## src/rtl/imem_loader_pkg.sv

```systemverilog
// Shared definitions for the instruction-memory loader: FSM states and field widths.
package imem_loader_pkg;

  localparam int LEN_W  = 16;
  localparam int BYTE_W = 8;

  typedef enum logic [2:0] {
    HDR_LO = 3'd0,
    HDR_HI = 3'd1,
    DATA   = 3'd2,
    DONE   = 3'd3,
    ERR    = 3'd4
  } state_t;

endpackage

```

## src/rtl/imem_loader_byte_word_packer.sv

```systemverilog
// Assembles little-endian 32-bit words from a byte stream; the first byte lands in bits [7:0].
import imem_loader_pkg::*;

module byte_word_packer (
  input  logic              clk,
  input  logic              rst,
  input  logic              clr,
  input  logic              byte_en,
  input  logic [BYTE_W-1:0] byte_in,
  output logic              word_valid,
  output logic [31:0]       word
);

  logic [1:0]  lane;
  logic [23:0] lo;

  // Lane counter and storage for the first three bytes; clr discards a partial word.
  always_ff @(posedge clk) begin
    if (rst || clr) begin
      lane <= '0;
      lo   <= '0;
    end else if (byte_en) begin
      lane <= lane + 2'd1;
      case (lane)
        2'd0:    lo[7:0]   <= byte_in;
        2'd1:    lo[15:8]  <= byte_in;
        2'd2:    lo[23:16] <= byte_in;
        default: ;
      endcase
    end
  end

  // The fourth byte completes the word directly from the input, so no extra cycle is needed.
  always_comb begin
    word_valid = byte_en && (lane == 2'd3);
    word       = {byte_in, lo};
  end

endmodule

```

## src/rtl/imem_loader.sv

```systemverilog
// Loads a length-prefixed program image from a byte stream into instruction memory,
// holding the CPU in reset until the image is fully written.
import imem_loader_pkg::*;

module imem_loader #(
  parameter int DEPTH  = 256,
  parameter int ADDR_W = 8
) (
  input  logic              clk,
  input  logic              rst,
  input  logic              start,
  input  logic              in_valid,
  output logic              in_ready,
  input  logic [BYTE_W-1:0] in_data,
  output logic              we,
  output logic [ADDR_W-1:0] waddr,
  output logic [31:0]       wdata,
  output logic              cpu_hold,
  output logic              done,
  output logic              err
);

  state_t           state, state_nxt;
  logic [LEN_W-1:0] len;
  logic [LEN_W-1:0] word_cnt;
  logic [LEN_W-1:0] hdr_len;
  logic             xfer;
  logic             pack_en;
  logic             word_valid;
  logic [31:0]      word;
  logic             last_word;

  byte_word_packer u_packer (
    .clk        (clk),
    .rst        (rst),
    .clr        (start),
    .byte_en    (pack_en),
    .byte_in    (in_data),
    .word_valid (word_valid),
    .word       (word)
  );

  // Handshake and decode helpers; a start pulse swallows any concurrent byte.
  always_comb begin
    in_ready  = (state == HDR_LO) || (state == HDR_HI) || (state == DATA);
    xfer      = in_valid && in_ready && !start;
    pack_en   = xfer && (state == DATA);
    hdr_len   = {in_data, len[7:0]};
    last_word = (word_cnt + 16'd1) == len;
    done      = (state == DONE);
    err       = (state == ERR);
    cpu_hold  = (state != DONE);
  end

  // State register.
  always_ff @(posedge clk) begin
    if (rst || start) state <= HDR_LO;
    else              state <= state_nxt;
  end

  // Next-state logic.
  always_comb begin
    state_nxt = state;
    case (state)
      HDR_LO: if (xfer) state_nxt = HDR_HI;
      HDR_HI: begin
        if (xfer) begin
          if (hdr_len == '0)                   state_nxt = DONE;
          else if (hdr_len > LEN_W'(DEPTH))    state_nxt = ERR;
          else                                 state_nxt = DATA;
        end
      end
      DATA:    if (word_valid && last_word) state_nxt = DONE;
      DONE:    state_nxt = DONE;
      ERR:     state_nxt = ERR;
      default: state_nxt = HDR_LO;
    endcase
  end

  // Length capture, word counter and registered write port.
  always_ff @(posedge clk) begin
    if (rst || start) begin
      len      <= '0;
      word_cnt <= '0;
      we       <= 1'b0;
      waddr    <= '0;
      wdata    <= '0;
    end else begin
      we <= 1'b0;
      if (xfer && (state == HDR_LO)) len[7:0]  <= in_data;
      if (xfer && (state == HDR_HI)) len[15:8] <= in_data;
      if (word_valid) begin
        we       <= 1'b1;
        waddr    <= word_cnt[ADDR_W-1:0];
        wdata    <= word;
        word_cnt <= word_cnt + 16'd1;
      end
    end
  end

endmodule
```

## config.mk

```make
export PLATFORM = ihp-sg13g2
export DESIGN_NAME = imem_loader
export DESIGN_NICKNAME = d
export VERILOG_FILES = /design/src/rtl/imem_loader_pkg.sv /design/src/rtl/imem_loader_byte_word_packer.sv /design/src/rtl/imem_loader.sv
export SDC_FILE = /design/constraint.sdc
export NUM_CORES = 1
export LEC_CHECK = 0
export BUFFER_PORTS_ARGS = -buffer_cell sg13g2_buf_2
export CORE_UTILIZATION = 59
export DETAILED_ROUTE_END_ITERATION = 10
export HOLD_SLACK_MARGIN = 0.08
export PLACE_DENSITY = 0.82
export SLEW_MARGIN = 25
export SYNTH_ARGS = -nofsm -noshare
export SYNTH_HDL_FRONTEND = slang
export SYNTH_SLANG_ARGS = --single-unit
```

## constraint.sdc

```tcl
create_clock -name clk -period 1.5 [get_ports clk]
set_input_delay 0.3 -clock clk [delete_from_list [all_inputs] [get_ports clk]]
set_output_delay 0.3 -clock clk [all_outputs]
set_load 0.02 [all_outputs]
```

==> results of run 1 <==
## cell families (layout without fill, tap and decap cells)
kind of cell           count (synthesis)  in the layout  synth area share
flip-flops                           102            102             0.529
XOR/XNOR                              26             26            0.0400
AND/OR/NAND/NOR                      275            275             0.248
multiplexers                          14             14            0.0271
buffers and inverters                 60            154            0.0634
other                                  1            102          0.000768
AO/OA/AOI/OAI                         92             92            0.0916
## what timing repair did
item | in CTS | in global routing
setup buffers | 0 | 1
resized for setup | 0 | 3
endpoints found under the setup margin | 0 | 1
## final timing paths
| kind | from | endpoint | slack (ps) | cells after the start |
|---|---|---|---|---|
| setup / recovery | word_cnt[10]$_SDFFE_PP0P_ | state[0]$_SDFFE_PP0P_ | 90 | 6 |
| hold / removal | rst | wdata[16]$_SDFFE_PP0P_ | 210 | 3 |
| setup reg to reg | word_cnt[10]$_SDFFE_PP0P_ | state[0]$_SDFFE_PP0P_ | 90 | 6 |
| hold reg to reg | u_packer.lo[17]$_SDFFE_PP0P_ | wdata[17]$_SDFFE_PP0P_ | 290 | 2 |
## layer usage
metal   global-route usage  part of all wire  vias to the layer above
Metal5                   0                 0                        -
Metal4             0.00122             0.042                        0
Metal1                   -                 -                     2222
Metal3               0.137              0.41                      147
Metal2               0.256              0.55                     1942
## through the flow
| stage | total power [mW] | hold slack, ps | instances | cell area [sq um] |
|---|---|---|---|---|
| finish | 5.31 | 208 | 765 | 11100 |
| global route | 5.46 | 188 | 765 | 11100 |
| CTS | 5.33 | 192 | 764 | 11100 |
| detailed placement | 3.86 | 288 | 737 | 10600 |
| global placement | 3.85 | 281 | 737 | 10600 |
| floorplan | 3.81 | 273 | 671 | 10200 |
## worst register-to-register path, delay by kind of cell (launching register included)
| kind | cells | stage delay (ps) |
|---|---|---|
| mux | 1 | 230 |
| compound gates | 2 | 260 |
| simple gates | 2 | 410 |
| flops | 1 | 240 |
| buf+inv | 1 | 140 |
## registers in the layout, summed over array words and instances, names as in the netlist
name and cells:
waddr 8, we 1, len 16, u_packer.lane 2, state 3, wdata 32, word_cnt 16, u_packer.lo 24
## cells in the mapped netlist, types with 2 or more instances
cell,instances,area [sq um]
nand2_1,139,1010
dfrbpq_1,102,5000
a21oi_1,78,708
buf_1,31,225
nor2_1,31,225
nand2b_1,28,254
nor2b_1,16,145
xnor2_1,14,203
mux2_1,13,236
xor2_1,12,174
buf_2,10,90.7
inv_1,9,49.0
nor3_1,9,81.6
nor4_1,9,98.0
or2_1,8,72.6
o21ai_1,7,63.5
nand3_1,6,54.4
nand4_1,6,65.3
buf_4,5,72.6
nand3b_1,5,63.5
a221oi_1,4,58.1
nor3_2,4,65.3
nor4_2,4,87.1
buf_8,3,70.8
a21o_1,2,25.4
and2_1,2,18.1
and4_1,2,29.0
buf_16,2,90.7
## report_power, final
| part | switching [mW] | internal, mW |
|---|---|---|
| sequential | 0.00549 | 3.68 |
| clock | 0.666 | 0.825 |
| combinational | 0.0988 | 0.0370 |
## layout make-up
class	count	area, sq um	share of cell area
Clock inverter	10	54.4	0.00490
Tie cell	102	740	0.0667
Clock buffer	17	392	0.0353
Timing Repair Buffer	118	1020	0.0920
Inverter	9	49.0	0.00441
Multi-Input combinational cell	407	3840	0.346
Sequential cell	102	5000	0.450
==> key figures, run 1 <==
Synthesis
  – Syn Inst Count: 570
  – Ys Warns: 1
  – Post-Syn Area: about 9400 sq um
  – Post-synthesis sequential area ratio: 0.529
  – Avg Synthesized Cell Area: roughly 17 sq um
  – Synth cell types: 37
  – Dominant synthesized flop cell: dfrbpq_1
  – Synth Register Bits: between 100 and 150

Route
  – Drt initial violations: approximately 270
  – DRT Wirelength: ~18000 microns
  – Drt pass-1 iters: 4
  – WL Metal4: roughly 740 microns
  – Metal3 wire len: 7160 microns
  – DRT Metal2 WL: approximately 9700 microns
  – Vias per inst: between 5 and 6
  – Avg WL per Cell: about 23 microns
  – Vias: between 4000 and 5000
  – DRC Markers: 0
  – ANT nets after route: 0

Power and ir drop
  – PwrDens: 479 nW/um^2
  – Pleak: ~340 nW
  – Max VDD drop: approximately 9.4 mV

Timing
  – Post-route setup slack: between 80 and 90 ps
  – Tcrit/Tclk final: 0.941
  – Clock Skew: approximately 5.7 ps
  – Worst Max-Slew Pin Slew: roughly 300 ps
  – Tmin final: approximately 1400 ps
  – Unrepaired setup endpoints after global routing: no
  – Max Slew Vio Count: 0
  – FMAX: 708 MHz
  – Final Hold Vio Count: 0
  – Max-fanout violation count: 1
  – Final setup fails: 0
  – Setup TNS: 0 ps
  – Max_slew headroom: 0.881

Floorplanning
  – Die area: 26100 sq um
  – I/O pins: between 50 and 60
  – Core Box Area: around 16000 sq um
  – Num rows: 33
  – Tap Count: 0
  – Die Y: ~160 microns
  – Die X: between 150 and 200 microns
  – Starting Density: 0.600

Run status
  – Failing checks: max-fanout violations
  – Outcome: finished, violations left

CTS
  – CTS Buf Count: 17
  – CTS H-Tree Depth: 4
  – TritonCTS clock tree: done
  – CTS max path bufs: 2
  – Root buffer cell: buf_4
  – Clock transition at path regs: around 40 ps
  – Worst skew pair latency: 340 ps
  – Clk sinks: 102
  – Hold Buf Count CTS: 0

Global routing
  – Pin count of the biggest net entering global routing: 17
  – Antenna violations before repair: 0
  – First-pass GRT wire length: roughly 29000 microns
  – GRT Overall Usage: 0.0950
  – Vias in the first global route: 4322
  – Grt ovf: 0

Cells and area
  – # fillers: approximately 760
  – Ant. Diodes: 0
  – Final Core Density: 0.705
  – Share of cells above drive strength 1: 0.129
  – Final net count: ~770
  – Leading cell type in the layout, fill and taps excluded: nand2_1
  – Most frequent cells in the layout: 139 x nand2_1, 102 x tiehi, 101 x dfrbpq_1, 78 x a21oi_1, 65 x buf_2
  – Syn-to-layout area delta: 17.5%

Min path
  – Hold crit path type: in2reg

Critical path
  – CP bufs+invs: 1
  – Max FO, Critical Path: 5
  – Slowest stage cell, crit path: nor4_2
  – Startpoint types: flop
  – Kind of end point of the critical path: flop
  – Critical path, cell by cell: inv_1 > nor4_2 > mux2_2 > a221oi_1 > nand4_1 > o21ai_1
  – Slowest stage delay, CP: between 200 and 300 ps
  – CP Class: reg2reg
  – Worst Path Required: around 1700 ps
  – Cell family with the largest share of critical-path delay: simple AND/OR/NAND/NOR gates
  – Arr. time, crit path: approximately 1600 ps

Placement
  – Place WS: a little under 20 ps
  – HPWL after detailed placement: between 10000 and 15000 microns
  – Final Wtd Congestion: between 0.5 and 0.6
  – PortBufs: 56

Flow run
  – Maxcap violations: 0
Power figures use the tool's default switching activity.
==> run 2: changes to the inputs <==
CORE_ASPECT_RATIO = 0.8   (was unset)
CORE_UTILIZATION = 51   (was 59)
PLACE_DENSITY = 0.72   (was 0.82)
==> run 2 against run 1 <==
Compared with the run above:
- the run still ends with max-fanout violations unresolved
- sequential power about the same
- count of clock-buffer cells in the layout unchanged
- die area increased by 12%
- sequential cell count unchanged
- design area increased by 3.3%
==> key figures, run 2 (same netlist as run 1, synthesis figures left out) <==
Critical path
  – Critical path, cell by cell: nand4_1 > nor4_2 > mux2_2 > a221oi_1 > nand4_1 > o21ai_1
  – Slowest stage cell, crit path: nor4_2
  – CP Class: reg2reg
  – Kind of end point of the critical path: flop
  – Startpoint types: flop
  – Slowest stage delay, CP: between 200 and 300 ps
  – Cell mode on critical path: nand4_1
  – Max FO, Critical Path: 3
  – Worst Path Required: ~1700 ps
  – Arr. time, crit path: 1600 ps

Route
  – DRC Markers: 0
  – Drt pass-1 iters: 4
  – DRT Metal2 WL: approximately 9400 microns
  – ANT nets after route: 0
  – Vias per inst: approximately 5.4
  – Vias: between 4000 and 5000
  – Drt initial violations: 282
  – Metal3 wire len: between 7000 and 8000 microns
  – WL Metal4: approximately 160 microns
  – Avg WL per Cell: 22.7 microns
  – DRT Wirelength: ~17000 microns

Timing
  – Max-fanout violation count: 1
  – Final setup fails: 0
  – Final Hold Vio Count: 0
  – Hold WS: 250 ps
  – Max Slew Vio Count: 0
  – Tmin final: 1440 ps
  – Worst Max-Slew Pin Slew: roughly 270 ps
  – FMAX: 697 MHz
  – Max_slew headroom: 0.891
  – Tcrit/Tclk final: 0.957
  – Clock Skew: 6.42 ps

Floorplanning
  – Core Box Area: 17800 sq um
  – Die Y: ~160 microns
  – Starting Density: 0.531
  – Num rows: 31
  – I/O pins: between 50 and 60
  – Tap Count: 0
  – Die area: 29300 sq um
  – Die X: roughly 190 microns

Power and ir drop
  – Sw frac: 0.149
  – Combinational fraction of design power: 0.021
  – Clk pwr share: 0.390
  – Pleak: roughly 450 nW
  – Sequential Power Share: 0.589
  – Total power: approximately 6.3 mW
  – NetSw: between 0.9 and 1 mW
  – Internal power: ~5.3 mW
  – PwrDens: about 550 nW/um^2
  – Max VDD drop: approximately 18 mV

Min path
  – Hold crit path type: in2reg

Flow run
  – Maxcap violations: 0

CTS
  – CTS max path bufs: 2
  – Clk sinks: about 100
  – Clock transition at path regs: ~30 ps
  – Worst skew pair latency: 300 ps
  – TritonCTS clock tree: done
  – CTS Buf Count: 17
  – CTS H-Tree Depth: 4
  – Root buffer cell: buf_8

Cells and area
  – Max reg flops: 32
  – Final instance area: ~11000 sq um
  – Most frequent cells in the layout: 139 x nand2_1, 102 x tiehi, 101 x dfrbpq_1, 78 x a21oi_1, 61 x buf_2
  – Final net count: 772
  – Non-Filler Instances: 768
  – Most flops, register: wdata
  – Syn-to-layout area delta: 21.3%
  – Largest regs: wdata: 32 flops, u_packer.lo: 24 flops
  – Leading cell type in the layout, fill and taps excluded: nand2_1
  – Ant. Diodes: 0
  – Share of cells above drive strength 1: 0.124

Global routing
  – Vias in the first global route: 4378
  – Pin count of the biggest net entering global routing: 17
  – GRT Overall Usage: 0.0828
  – Antenna violations before repair: 0
  – First-pass GRT wire length: between 20000 and 30000 microns
  – Grt ovf: 0

Placement
  – PortBufs: 56
  – HPWL after detailed placement: around 13000 microns
  – Final Wtd Congestion: a little over 0.5
  – Area post-placement: about 11000 sq um
  – Dpl cells: 740

Run status
  – Outcome: finished, violations left
  – Failing checks: max-fanout violations
==> run 2: cell count changes in the layout (fill, tap and decap cells not counted) <==
cell	previous run	this run
buf_16	0	16
buf_8	18	2
buf_1	49	56
buf_2	65	61
==> run 2: final cells by class <==
class                      count  area (sq um)
clock inverter                10          54.4
inverter                       9          49.0
fill                         919          6310
multi-input combinational    407          3840
sequential                   102          5000
clock buffer                  17           749
timing repair buffer         121          1030
tie                          102           740
==> run 2: metal layers <==
layer | GRT usage | share of wire | up-vias
Metal1 | - | - | 2232
Metal2 | 0.199 | 0.54 | 1862
Metal3 | 0.138 | 0.45 | 42
Metal4 | 0.000766 | 0.0091 | 2
Metal5 | 0 | 0.0041 | -
==> run 2: stage by stage <==
step	TNS, ps	setup WS (ps)	utilization
4_1_cts	0	72.1	0.644
5_1_grt	-28.3	-28.3	0.645
2_1_floorplan	0	160	-
3_5_place_dp	0	15.7	0.599
6_report	0	64.8	0.645
3_3_place_gp	0	79.9	0.599
==> run 2: repair_timing <==
item / CTS / global route
gates resized for setup: 0 / 1
endpoints found under the setup margin: 0 / 1
hold buffers: 0 / 0
setup buffers: 0 / 1
==> run 2: power groups by stage <==
| stage | clock network (mW) | logic, mW | registers (mW) |
|---|---|---|---|
| detailed placement | 0 | 0.127 | 3.73 |
| floorplan | 0 | 0.0886 | 3.73 |
| finish | 2.45 | 0.133 | 3.69 |
| global route | 2.59 | 0.151 | 3.69 |
| global placement | 0 | 0.125 | 3.73 |
| CTS | 2.48 | 0.128 | 3.69 |
==> run 2: worst max-delay path, delay by kind of cell, from the launching register on <==
kind / cells / cell delay, ps
muxes: 1 / 240
and+or+nand+nor: 3 / 610
AOI/OAI and AO/OA: 2 / 280
DFF: 1 / 180
==> run 2: worst paths after layout <==
path | from | to | slack, ps | cells after the start
max reg2reg | word_cnt[6]$_SDFFE_PP0P_ | state[0]$_SDFFE_PP0P_ | 60 | 6
min | in_data[7] | u_packer.lo[15]$_SDFFE_PP0P_ | 250 | 3
min reg2reg | u_packer.lo[2]$_SDFFE_PP0P_ | wdata[2]$_SDFFE_PP0P_ | 290 | 2
max | word_cnt[6]$_SDFFE_PP0P_ | state[0]$_SDFFE_PP0P_ | 60 | 6
==> run 3: changes to the inputs <==
PLACE_DENSITY = unset   (was 0.72)
PLACE_DENSITY_LB_ADDON = 0.08   (was unset)
==> run 3 against run 2 <==
Compared with the run above:
- the flow still finishes with violations (max-fanout violations)
- sequential cell count is the same
- worst hold slack lost 1.3 ps
- critical path type unchanged
- global-route usage shrank 0.25 points
- worst setup slack gained 31 ps
- critical path depth grew 1
- die area is the same
- wire length shrank 4.5%
- highest routed layer is now Metal4
- final cell count grew 0.78%
- maximum frequency grew 2.2%
==> key figures, run 3 (same netlist as run 1, synthesis figures left out) <==
CTS
  – TritonCTS clock tree: done
  – Clock transition at path regs: 30 ps
  – Hold Buf Count CTS: 0
  – CTS max path bufs: 2
  – CTS H-Tree Depth: 4
  – Clk sinks: between 100 and 150
  – Worst skew pair latency: around 300 ps
  – Root buffer cell: buf_8
  – CTS Buf Count: 17

Route
  – DRC Markers: 0
  – Vias per inst: 5.38
  – Drt pass-1 iters: 4
  – Avg WL per Cell: between 20 and 25 microns
  – Vias: about 4200
  – DRT Wirelength: between 15000 and 20000 microns
  – Drt initial violations: between 150 and 200
  – ANT nets after route: 0

Global routing
  – Vias in the first global route: about 4300
  – GRT Overall Usage: 0.0803
  – First-pass GRT wire length: about 27000 microns
  – Grt ovf: 0
  – Pin count of the biggest net entering global routing: 17
  – Antenna violations before repair: 0

Cells and area
  – Multi-input logic area: 3860 sq um
  – # fillers: slightly above 900
  – Leading cell type in the layout, fill and taps excluded: nand2_1
  – Final instance area: 11500 sq um
  – Largest regs: wdata: 32 flops, u_packer.lo: 24 flops
  – FF+latch area: 5000 sq um
  – Most frequent cells in the layout: 139 x nand2_1, 102 x tiehi, 101 x dfrbpq_1, 78 x a21oi_1, 68 x buf_2
  – Share of cells above drive strength 1: 0.133
  – Max reg flops: 32
  – Most flops, register: wdata
  – Final net count: around 780
  – Syn-to-layout area delta: 22.2%
  – Ant. Diodes: 0

Timing
  – Clock Skew: roughly 13 ps
  – Hold WS: roughly 250 ps
  – Final Hold Vio Count: 0
  – Max-fanout violation count: 1
  – Worst Max-Slew Pin Slew: between 300 and 400 ps
  – Unrepaired setup endpoints after global routing: yes
  – Post-route setup slack: ~95 ps
  – Max Slew Vio Count: 0
  – Tmin final: 1400 ps
  – Max_slew headroom: 0.857
  – Tcrit/Tclk final: 0.936
  – Final setup fails: 0
  – FMAX: approximately 710 MHz

Power and ir drop
  – Clk pwr share: 0.388
  – Sequential Power Share: 0.591
  – Sw frac: 0.146
  – Pleak: approximately 440 nW
  – Combinational fraction of design power: 0.022
  – Max VDD drop: approximately 5.3 mV
  – Internal power: 5.34 mW
  – NetSw: 0.912 mW
  – PwrDens: between 500 and 600 nW/um^2

Critical path
  – Arr. time, crit path: 1560 ps
  – CP Class: reg2reg
  – Startpoint types: flop
  – Cells on worst reg2reg path: 7
  – Worst reg2reg setup slack: 100 ps
  – Max FO, Critical Path: 3
  – R2r startpoint: word_cnt[3]$_SDFFE_PP0P_
  – RR Endpoint: state[0]$_SDFFE_PP0P_
  – Kind of end point of the critical path: flop
  – Worst Path Required: between 1500 and 2000 ps

Min path
  – Hold crit path type: in2reg
  – WHS Path Cells: 3
  – Critical hold path startpoint: in_data[7]
  – Hold Crit Endpoint: u_packer.lo[7]$_SDFFE_PP0P_

Flow run
  – Maxcap violations: 0

Placement
  – HPWL after detailed placement: 13000 microns
  – Place WS: -24.9 ps
  – Final Wtd Congestion: about 0.5
  – PortBufs: 56
  – Area post-placement: between 10000 and 15000 sq um

Run status
  – Failing checks: max-fanout violations
  – Outcome: finished, violations left

Floorplanning
  – Die X: 187 microns
  – Tap Count: 0
  – Core Box Area: between 15000 and 20000 sq um
  – Die area: between 20000 and 30000 sq um
  – Die Y: approximately 160 microns
  – Starting Density: 0.531
  – Num rows: 31
  – I/O pins: 57
[run 3: what timing repair did]
action | 4_1_cts | 5_1_grt
endpoints found under the setup margin | 0 | 1
gates resized for setup | 0 | 3
setup buffers | 0 | 4
[run 3: cell type report]
| type | instances | share of cell area |
|---|---|---|
| timing repair buffer | 127 | 0.0940 |
| inverter | 9 | 0.00424 |
| sequential | 102 | 0.433 |
| tie | 102 | 0.0641 |
| clock buffer | 17 | 0.0649 |
| multi-input combinational | 407 | 0.335 |
| clock inverter | 10 | 0.00472 |
[run 3: critical path, cell delays in order, from the launching register on]
cell and delay [ps]:
dfrbpq_1 190, nand4_1 120, buf_2 110, nor4_2 190
mux2_2 220, a221oi_1 170, nand4_1 140, o21ai_1 130
[run 3: how the worst max path moves through the flow]
| stage | from | endpoint | slack (ps) | depth (start not counted) |
|---|---|---|---|---|
| after global routing | word_cnt[3]$_SDFFE_PP0P_ | state[0]$_SDFFE_PP0P_ | -50 | 7 |
| after CTS | word_cnt[1]$_SDFFE_PP0P_ | state[0]$_SDFFE_PP0P_ | 3 | 8 |
| after detailed placement | start | wdata[15]$_SDFFE_PP0P_ | -20 | 8 |
| final | word_cnt[3]$_SDFFE_PP0P_ | state[0]$_SDFFE_PP0P_ | 100 | 7 |
| after global placement | start | wdata[8]$_SDFFE_PP0P_ | 20 | 8 |
| after floorplan | word_cnt[5]$_SDFFE_PP0P_ | state[0]$_SDFFE_PP0P_ | 160 | 8 |
[run 3: power by group through the flow]
stage	clock network, mW	logic (mW)	registers (mW)
after floorplan	0	0.0886	3.73
final	2.42	0.135	3.69
after CTS	2.47	0.131	3.69
after global placement	0	0.128	3.73
after global routing	2.56	0.153	3.69
after detailed placement	0	0.130	3.73
[run 3: metal layers]
metal | track usage | wire [microns] | up-vias
Metal5 | 0 | 0 | -
Metal4 | 0.000766 | 331 | 0
Metal3 | 0.136 | 7820 | 56
Metal2 | 0.190 | 8500 | 1854
Metal1 | - | - | 2254
[run 3: per-stage QoR]
step	utilization	setup TNS, ps	total power, mW	instances
final	0.649	0	6.25	774
after global routing	0.649	-49.7	6.40	774
after CTS	0.646	0	6.29	770
after detailed placement	0.601	-29.1	3.86	743
after global placement	0.601	0	3.86	743
after floorplan	-	0	3.81	671
